## src/rtl/riscv_mem_pkg.sv

```systemverilog
// riscv_mem_pkg: shared FSM encoding, owner ids and alignment mask for the memory arbiter.
package riscv_mem_pkg;

    typedef enum logic [2:0] {
        IDLE,
        ISSUE,
        WAIT,
        RESP,
        ERR
    } state_t;

    localparam logic OWN_I = 1'b0;
    localparam logic OWN_D = 1'b1;

    localparam logic [1:0] ALIGN_MASK = 2'b11;

endpackage

```

## src/rtl/rr_arb2.sv

```systemverilog
// rr_arb2: combinational two-way round-robin pick between fetch and data requests.
module rr_arb2
    import riscv_mem_pkg::*;
(
    input  logic i_req,
    input  logic d_req,
    input  logic last_grant,
    output logic valid,
    output logic owner
);

    always_comb begin
        valid = i_req | d_req;
        owner = (i_req & d_req) ? ~last_grant : (d_req ? OWN_D : OWN_I);
    end

endmodule

```

## src/rtl/mem_arbiter.sv

```systemverilog
// mem_arbiter: shares one single-port memory between fetch and data ports,
// one arbitrated transaction at a time with registered acks and strobes.
module mem_arbiter
    import riscv_mem_pkg::*;
#(
    parameter int ADDR_W  = 32,
    parameter int DATA_W  = 32,
    parameter int MEM_LAT = 1
) (
    input  logic              clk,
    input  logic              rst,
    input  logic              i_req,
    input  logic [ADDR_W-1:0] i_addr,
    output logic              i_ack,
    output logic [DATA_W-1:0] i_rdata,
    input  logic              d_req,
    input  logic              d_we,
    input  logic [ADDR_W-1:0] d_addr,
    input  logic [DATA_W-1:0] d_wdata,
    output logic              d_ack,
    output logic [DATA_W-1:0] d_rdata,
    output logic              d_err,
    output logic              mem_en,
    output logic              mem_we,
    output logic [ADDR_W-1:0] mem_addr,
    output logic [DATA_W-1:0] mem_wdata,
    input  logic [DATA_W-1:0] mem_rdata,
    output logic              busy
);

    localparam int CW = (MEM_LAT > 1) ? $clog2(MEM_LAT) : 1;
    localparam logic [CW-1:0] LAST = CW'(MEM_LAT - 1);

    state_t state, nxt;
    logic owner, last_grant, we_q;
    logic g_valid, g_owner, g_we, misaligned, done;
    logic [CW-1:0] cnt;

    rr_arb2 u_arb (
        .i_req      (i_req),
        .d_req      (d_req),
        .last_grant (last_grant),
        .valid      (g_valid),
        .owner      (g_owner)
    );

    always_comb begin
        g_we       = (g_owner == OWN_D) & d_we;
        misaligned = |(d_addr[1:0] & ALIGN_MASK);
        done       = (state == WAIT) && (cnt == LAST);
    end

    always_comb begin
        nxt = state;
        case (state)
            IDLE:    if (g_valid) nxt = (g_owner == OWN_D && misaligned) ? ERR : ISSUE;
            ISSUE:   nxt = we_q ? RESP : WAIT;
            WAIT:    if (cnt == LAST) nxt = RESP;
            default: nxt = IDLE;
        endcase
    end

    always_ff @(posedge clk or posedge rst) begin
        if (rst) state <= IDLE;
        else     state <= nxt;
    end

    // Transaction latches: captured once at grant, held until the ack.
    always_ff @(posedge clk or posedge rst) begin
        if (rst) begin
            owner      <= OWN_I;
            last_grant <= OWN_I;
            we_q       <= 1'b0;
            mem_addr   <= '0;
            mem_wdata  <= '0;
        end else if (state == IDLE && g_valid) begin
            owner      <= g_owner;
            last_grant <= g_owner;
            we_q       <= g_we;
            mem_addr   <= (g_owner == OWN_D) ? d_addr : i_addr;
            mem_wdata  <= d_wdata;
        end
    end

    always_ff @(posedge clk or posedge rst) begin
        if (rst) begin
            cnt     <= '0;
            i_rdata <= '0;
            d_rdata <= '0;
        end else begin
            cnt <= (state == WAIT) ? cnt + 1'b1 : '0;
            if (done && owner == OWN_D) d_rdata <= mem_rdata;
            if (done && owner == OWN_I) i_rdata <= mem_rdata;
        end
    end

    // Outputs are registered from the state being entered so they line up with it.
    always_ff @(posedge clk or posedge rst) begin
        if (rst) begin
            mem_en <= 1'b0;
            mem_we <= 1'b0;
            busy   <= 1'b0;
            i_ack  <= 1'b0;
            d_ack  <= 1'b0;
            d_err  <= 1'b0;
        end else begin
            mem_en <= (nxt == ISSUE);
            mem_we <= (nxt == ISSUE) && g_we;
            busy   <= (nxt != IDLE);
            i_ack  <= (nxt == RESP) && (owner == OWN_I);
            d_ack  <= ((nxt == RESP) && (owner == OWN_D)) || (nxt == ERR);
            d_err  <= (nxt == ERR);
        end
    end

endmodule

```

## config.mk

```make
export PLATFORM = asap7
export DESIGN_NAME = mem_arbiter
export DESIGN_NICKNAME = d
export VERILOG_FILES = /design/src/rtl/riscv_mem_pkg.sv /design/src/rtl/rr_arb2.sv /design/src/rtl/mem_arbiter.sv
export SDC_FILE = /design/constraint.sdc
export NUM_CORES = 1
export LEC_CHECK = 0
export ABC_AREA = 1
export BUFFER_PORTS_ARGS = -buffer_cell BUFx4_ASAP7_75t_R
export CAP_MARGIN = 20
export CORE_UTILIZATION = 27
export CORNER = WC
export CTS_CLUSTER_DIAMETER = 40
export DETAILED_ROUTE_END_ITERATION = 7
export PLACE_DENSITY_LB_ADDON = 0.25
export SLEW_MARGIN = 10
export SYNTH_ARGS = -nofsm -noshare
export SYNTH_HDL_FRONTEND = slang
export SYNTH_SLANG_ARGS = --single-unit
```

## constraint.sdc

```tcl
# times in ps, capacitances in fF
create_clock -name clk -period 883 [get_ports clk]
set_input_delay 132.45 -clock clk [delete_from_list [all_inputs] [get_ports clk]]
set_output_delay 132.45 -clock clk [all_outputs]
set_load 10 [all_outputs]
```

== Yosys cells after proc, flatten, opt, wreduce, memory -nomap -nowiden ==
Index checks and enable logic that the tools add are counted.
Storage, ports and cells
  flip-flop bits (word level): 140
  input bits: 133
  output and inout port bits: 134
Cells by class
  add/subtract/negate cells: 1
  equality and inequality tests: 5
  mux-type cells: 9
  bitwise logic cells: 5
  reductions and logical operators: 12
Operator list (count)
  $mux W32: 1
  $mux W3: 3
  $pmux W3 S3: 1
  $logic_and A1 B1 Y1: 8
  $eq A3 B1 Y1 const B: 2
  $eq A3 B2 Y1 const B: 2
  $mux W1: 4
  $eq A3 B3 Y1 const B: 1
  $logic_not A3 Y1: 1
  $reduce_bool A3 Y1: 1
  $and A1 B1 Y1: 2
  $not A1 Y1: 2
  $reduce_or A2 Y1: 1
  $add A1 B1 Y1 const B: 1
  $logic_or A1 B1 Y1: 1
  $or A1 B1 Y1: 1

== Logic depth before layout (Yosys ltp) ==
Gate-level depths: netlist of run 1.
  depth in word-level cells: 9
  mapped depth: 6
  depth with buffers taken out: 5

== Modules after synthesis ==
A second synthesis of run 1 with hierarchy kept.
Second synthesis, totals
  cell total of the unflattened synthesis: 738
  area, all modules: 109.919 µm²
By module, submodules not included
  mem_arbiter: times used 1, cells each 735, area each 109.656 µm²
  rr_arb2: times used 1, cells each 3, area each 0.262 µm²

== Worst setup path before layout of run 1 ==
Ideal clock, no wire load.
  path kind: register to register
  start: register state[0]
  end: register d_rdata[0]
  arrival time: 339.7 ps
  path slack: 505.5 ps
  stages on the path, launching flop included: 7
  buffers on the path: 1
  cell sequence: DFFASRHQNx1 > NAND2x2 > NOR2x1 > NAND2x2 > BUFx4f > OAI21x1 > NAND2x1
On the way
  longest elaborated chain between the ends: 3
RTL lines
  start: declaration: line mem_arbiter.sv:34  | state_t state, nxt;
  start signal: assignment: line mem_arbiter.sv:65  | else state <= nxt;
  $eq A3 B2 Y1: line mem_arbiter.sv:50  | done = (state == WAIT) && (cnt == LAST);
  $logic_and A1 B1 Y1: line mem_arbiter.sv:50
  $logic_and A1 B1 Y1: line mem_arbiter.sv:92  | if (done && owner == OWN_D) d_rdata <= mem_rdata;
  end signal: assignment: line mem_arbiter.sv:92
  end: declaration: line mem_arbiter.sv:21  | output logic [DATA_W-1:0] d_rdata,
No other way between the ends.
A chain may end at the register's enable or synchronous reset.

== Worst setup path after layout of run 1 ==
  start: register state[0]
  end: register mem_wdata[10]
On the way
  longest elaborated chain between the ends: 2
RTL lines
  $logic_not A3 Y1: line mem_arbiter.sv:76  | end else if (state == IDLE && g_valid) begin
  $logic_and A1 B1 Y1: line mem_arbiter.sv:76
  end signal: assignment: line mem_arbiter.sv:81  | mem_wdata <= d_wdata;
  end: declaration: line mem_arbiter.sv:26  | output logic [DATA_W-1:0] mem_wdata,
No other way between the ends.

==> results_dict.tcl, run 1 <==
set metrics [dict create \
    reg2reg_from "state[0]" \
    overflow 0 \
    setup_viol 0 \
    crit_path_max_incr_delay_ps 143 \
    cts-resized-gates 0 \
    synthXorXnorAreaFrac_pct 0 \
    io_buffers 266 \
    gp_congestion 0.5359 \
    fp.dieH_um 22.05 \
    ff_latch_area_um2 52.69 \
    dp_cells 1255 \
    synth_top_area_share_pct 48.53 \
    die_x_um 22.05 \
    status "completed" \
    seq_area_frac_synth_pct 48.53 \
    synth_seq_cells 139 \
    placed_cell_area_um2 143.4 \
    drt_first_pass_iters 3 \
    rsz0062_at_grt "no" \
    postLayoutCellArea_um2 149.1 \
    p_int_w 0.0005672 \
    worstHoldStart "d_we" \
    initial_core_util_pct 27.57 \
    path_delay_family "buffers and inverters" \
    maxSlewHeadroom_pct 28.96 \
    finalNonFillerCells 1287 \
    antenna_cells 0 \
    p_leak_nw 1376 \
    timing.rr.end "mem_wdata[10]" \
    yosysWarnings 1 \
    area_delta_synth_final_pct 37.30 \
    avgViaCountPerCell 5.939 \
    synth_comb_area_leader "simple AND/OR/NAND/NOR gates" \
    hold_path_end "mem_we" \
    ys.flop_type "DFFASRHQNx1" \
    fp.dieArea_um2 486.3 \
    synth_cells 740 \
    synth_async_sr_flop_share_pct 100.0 \
    clockBufferDepth 2 \
    yosys-top-cells-area "DFFASRHQNx1 (49%), OAI21x1 (18%), NAND2x1 (11%), NAND3x1 (9.5%), INVx1 (5.7%)" \
    synthTopCellsByCount "OAI21x1 (166), INVx1 (142), DFFASRHQNx1 (139), NAND2x1 (132), NAND3x1 (64)" \
    clock_power_share_pct 13.1 \
    cts_root_buf "BUFx4" \
    power.net_switching_w 0.0006103 \
    crit_chain "NAND2x2 > NOR2x1 > BUFx6f > BUFx5 > NAND2x1 > OAI21x1" \
    crit_arrival_ps 638 \
    p_per_area_nw_per_um2 7907 \
    grt_pass1_vias 7367 \
    r2r_setup_slack_ps 331 \
    p_comb_share_pct 62.9 \
    maxSlewViolCount 0 \
    critPathKind "register to register" \
    postRouteAntennaNets 0 \
    clk_pin_slew_worst_paths_ps 22 \
    avgRoutedWirePerCell_um 2.010 \
    dpl_worst_slack_ps 317.6 \
    yosysMostFrequentCell "OAI21x1" \
    worst_setup_path_end_kind "register" \
    cts_tree "done" \
    setup_ws_ps 330.6 \
    drtIter0Drc 118 \
    fin_skew_ps 7.400 \
    io-pin-count 267 \
    numCtsBuffers 17 \
    yosys.area_share.simple_pct 24.13 \
    holdPathStages 2 \
    tns_ps 0 \
    cts_hold_repair.buffers 0 \
    fillers 1956 \
    power_w 0.001179 \
    synth_compound_area_share_pct 17.83 \
    worstHoldPathType "input port to register" \
    crit_fanout 58 \
    drcViolationCount 0 \
    min_period_over_period_pct 62.56 \
    cts_sinks 139 \
    p_seq_share_pct 24.0 \
    peakVddDrop_mv 1.928 \
    htreeDepth 4 \
    hold_violations 0 \
    rows 73 \
    post-cts-setup-buffer-count 0 \
    required_ps 969 \
    grt_use_total_pct 6.624 \
    grt_max_degree 60 \
    cp-start-kind "register" \
    rr_worst_depth 6 \
    layout-drive-gt1-share_pct 27.96 \
    critPathSlowestCell "BUFx5" \
    swShare_pct 51.77 \
    vias 7644 \
    clkLatencyLatePin_ps 124 \
    dpl.hpwl_um 1911 \
    syn_avg_cell_area_um2 0.1467 \
    tightest_slew_ps 227.3 \
    cp_num_buf_inv 2 \
    syn_area_um2 108.6 \
    synth_cell_types 16 \
    min_period_ps 552.4 \
    num-nets-final 1261 \
    core_area_um2 393.8 \
    clock.fmax_mhz 1810 \
    synth_fa_ha_area_share_pct 0 \
    yosys.area.top_type "DFFASRHQNx1" \
    wirelength_um 2587 \
    grt_pass1_wl_um 4016 \
    cap_violations 0 \
    multi_input_area_um2 45.56 \
]
## metrics by stage
step,util (%),hold slack [ps]
after floorplan,-,79.35
after global placement,36.42,82.26
final,37.86,45.08
after CTS,37.86,37.02
after global routing,37.86,32.58
after detailed placement,36.42,82.14
## cell type report
| cell class | instances | area share [%] |
|---|---|---|
| flip-flops and latches | 139 | 35.34 |
| repair buffers | 279 | 19.09 |
| clock buffers | 30 | 3.677 |
| inverters | 143 | 4.284 |
| tie cells | 139 | 4.078 |
| well taps | 146 | 2.856 |
| multi-input cells | 409 | 30.56 |
| clock inverters | 2 | 0.1076 |
## flip-flops by register name, indices dropped and copies added (netlist names)
signal / flops
cnt: 1
mem_wdata: 32
state: 2
last_grant: 1
mem_en: 1
d_rdata: 32
i_ack: 1
we_q: 1
mem_we: 1
mem_addr: 32
i_rdata: 32
busy: 1
d_err: 1
d_ack: 1
## worst reg2reg max path, stage delays in order, from the launching register on
cell	delay [ps]
DFFASRHQNx1	113
NAND2x2	34
NOR2x1	35
BUFx6f	77
BUFx5	182
NAND2x1	56
OAI21x1	18
## layout by cell type, fill, tap and decap left out
cell type,synthesis,final
NOR3x1,2,2
INVx4,0,3
INVx2,0,1
AND4x1,1,1
NAND2x2,2,2
BUFx10,0,21
BUFx4,0,267
OAI21x1,166,166
BUFx2,26,5
BUFx3,16,5
BUFx5,0,5
INVx3,1,2
BUFx6f,0,1
OR2x2,2,2
NAND3x1,64,64
TIEHIx1,1,139
OR3x1,1,1
INVx1,142,139
BUFx8,0,5
NOR2x1,39,39
NAND2x1,132,132
DFFASRHQNx1,139,139
## routing by layer
| layer | up-vias | part of all wire (%) | global-route usage (%) | routed length [um] |
|---|---|---|---|---|
| M7 | - | 0 | 0 | 0 |
| M6 | 0 | 0 | 0 | 0 |
| M5 | 0 | 4.6 | 2.302 | 119 |
| M4 | 137 | 13 | 4.399 | 340 |
| M3 | 434 | 44 | 11.79 | 1129 |
| M2 | 4162 | 39 | 14.42 | 998 |
| M1 | 2911 | - | - | - |
## cells by family after synthesis
kind of cell | after synthesis
compound gates | 166
flops | 139
simple gates | 243
buf+inv | 191
other cells | 1
## how the worst max path moves through the flow
stage                     startpoint            end  slack, ps  cells past startpoint
after floorplan                  rst           busy         88                      1
after global placement         d_req  mem_wdata[10]        324                      7
after detailed placement       d_req   mem_wdata[6]        318                      7
after CTS                   state[1]  mem_wdata[10]        350                      6
after global routing        state[1]  mem_wdata[11]        316                      6
final                       state[0]  mem_wdata[10]        331                      6
## power by group through the flow
| stage | Sequential [W] | Clock (W) | Combinational [W] |
|---|---|---|---|
| floorplan | 0.000284 | 0 | 0.000585 |
| global placement | 0.000287 | 0 | 0.000747 |
| detailed placement | 0.000286 | 0 | 0.000749 |
| CTS | 0.000284 | 0.000159 | 0.000750 |
| global route | 0.000287 | 0.000163 | 0.000773 |
| finish | 0.000283 | 0.000155 | 0.000741 |
Power figures use the tool's default switching activity.
==> run 2, diff against run 1 <==
- clock period: 883 -> 490 ps (I/O delays scaled with it)
==> run 2 against run 1 <==
Cell count grew 11%. Wire length grew 6.4%. Core utilization grew 2.7 points. Clock-buffer cell count shrank 1. Non-clock buffer count grew 142. Sequential cell count is the same. Fmax grew 25%. Hold slack lost 30 ps. Sequential power grew 80%. Sequential share of layout area shrank 2.4 points. Largest power group unchanged.
==> results_dict.tcl, run 2 (synthesized netlist as in run 1, its figures left out) <==
set metrics [dict create \
    status "completed" \
    wl_m2_um 1041 \
    reg2reg_from "last_grant" \
    io_buffers 266 \
    holdPathStages 4 \
    worstHoldStart "d_addr[1]" \
    rows 73 \
    finalNonFillerCells 1429 \
    hold_violations 0 \
    grt_pass1_wl_um 4245 \
    rsz0062_at_grt "no" \
    cap_violations 0 \
    min_period_ps 442.5 \
    required_ps 583 \
    io-pin-count 267 \
    placed_cell_area_um2 145.0 \
    drtIter0Drc 114 \
    crit_fanout 34 \
    clockBufferDepth 2 \
    dpl.hpwl_um 1972 \
    cts_sinks 139 \
    worst_setup_path_end_kind "register" \
    fp.dieH_um 22.05 \
    power_w 0.002184 \
    p_leak_nw 1535 \
    min_period_over_period_pct 90.30 \
    tns_ps 0 \
    final_common_cell "BUFx4" \
    clk_pin_slew_worst_paths_ps 22 \
    wl_m3_um 1274 \
    postLayoutCellArea_um2 159.9 \
    setup_viol 0 \
    crit_arrival_ps 535 \
    htreeDepth 4 \
    antenna_cells 0 \
    final_cell_mix "BUFx4 (267), OAI21x1 (166), INVx1 (139), DFFASRHQNx1 (139), TIEHIx1 (139)" \
    avgViaCountPerCell 5.796 \
    fp.dieArea_um2 486.3 \
    wl_m4_um 296 \
    vias 8282 \
    post-cts-setup-buffer-count 0 \
    r2r_setup_slack_ps 48 \
    p_per_area_nw_per_um2 13660 \
    numCtsBuffers 17 \
    wirelength_um 2753 \
    die_x_um 22.05 \
    maxSlewViolCount 0 \
    postRouteAntennaNets 0 \
    avgRoutedWirePerCell_um 1.927 \
    layout-drive-gt1-share_pct 35.93 \
    cts-resized-gates 0 \
    peakVddDrop_mv 3.600 \
    cts_tree "done" \
    maxSlewHeadroom_pct 29.18 \
    num-nets-final 1403 \
    clkLatencyLatePin_ps 126 \
    timing.rr.end "mem_addr[10]" \
    cts_root_buf "BUFx4" \
    clock.fmax_mhz 2260 \
    fin_skew_ps 7.341 \
    hold_path_end "state[0]" \
    rr_worst_depth 5 \
    overflow 0 \
    dp_cells 1266 \
    tightest_slew_ps 226.6 \
    gp_congestion 0.5359 \
    grt_use_total_pct 6.990 \
    critPathKind "register to register" \
    initial_core_util_pct 27.57 \
    drcViolationCount 0 \
    worstHoldPathType "input port to register" \
    worst_hold_slack_ps 15.43 \
    area_delta_synth_final_pct 47.23 \
    drt_first_pass_iters 4 \
    cp-start-kind "register" \
    core_area_um2 393.8 \
    grt_max_degree 81 \
    grt_pass1_vias 8003 \
]
==> run 2: cell types whose count changed in the layout (fill, tap and decap cells not counted) <==
cell,before,now
BUFx2,5,138
BUFx6f,1,10
BUFx8,5,1
BUFx3,5,7
INVx3,2,4
INVx4,3,1
BUFx10,21,22
INVx6,0,1
==> run 2: final cells by class <==
| cell class | instances | area, um2 |
|---|---|---|
| Clock inverter | 3 | 0.2187 |
| Fill cell | 2009 | 234.0 |
| Tie cell | 139 | 6.080 |
| Tap cell | 146 | 4.257 |
| Clock buffer | 29 | 5.132 |
| Inverter | 143 | 6.415 |
| Timing Repair Buffer | 421 | 39.50 |
| Sequential cell | 139 | 52.69 |
| Multi-Input combinational cell | 409 | 45.56 |
==> run 2: worst max path at each step <==
stage | from | slack (ps) | to
after floorplan | rst | 99 | busy
after global placement | state[0] | 86 | d_rdata[19]
after detailed placement | last_grant | 81 | mem_addr[6]
after CTS | last_grant | 51 | mem_addr[6]
after global routing | last_grant | 29 | mem_addr[17]
final | last_grant | 48 | mem_addr[10]
==> run 2: critical path: stages, from the launching register on <==
cell and delay, ps:
DFFASRHQNx1 122, OAI21x1 46, BUFx3 121, NOR2x1 50, OAI21x1 26, BUFx2 31
==> run 2: per-layer routing <==
metal	track usage, %	part of all wire, %
M2	14.80	38
M3	13.12	46
M4	3.918	11
M5	2.719	5.1
M6	0	0
M7	0	0
==> run 2: power by group <==
group          leakage (nW)  internal [W]  total [W]  switching, W
Combinational          1100      0.000440    0.00140      0.000963
Clock                   106      0.000167   0.000271      0.000103
Sequential              324      0.000456   0.000510     0.0000542
==> run 2: per-stage QoR <==
step / utilization (%) / setup slack [ps]
floorplan: - / 99.50
global placement: 36.81 / 86.47
detailed placement: 36.81 / 80.88
CTS: 40.57 / 51.33
global route: 40.59 / 28.72
finish: 40.59 / 47.51
==> run 2: timing repair <==
action                                 CTS  global route
hold buffers                           130             1
setup endpoints to repair                0             0
endpoints found under the hold margin  130             7
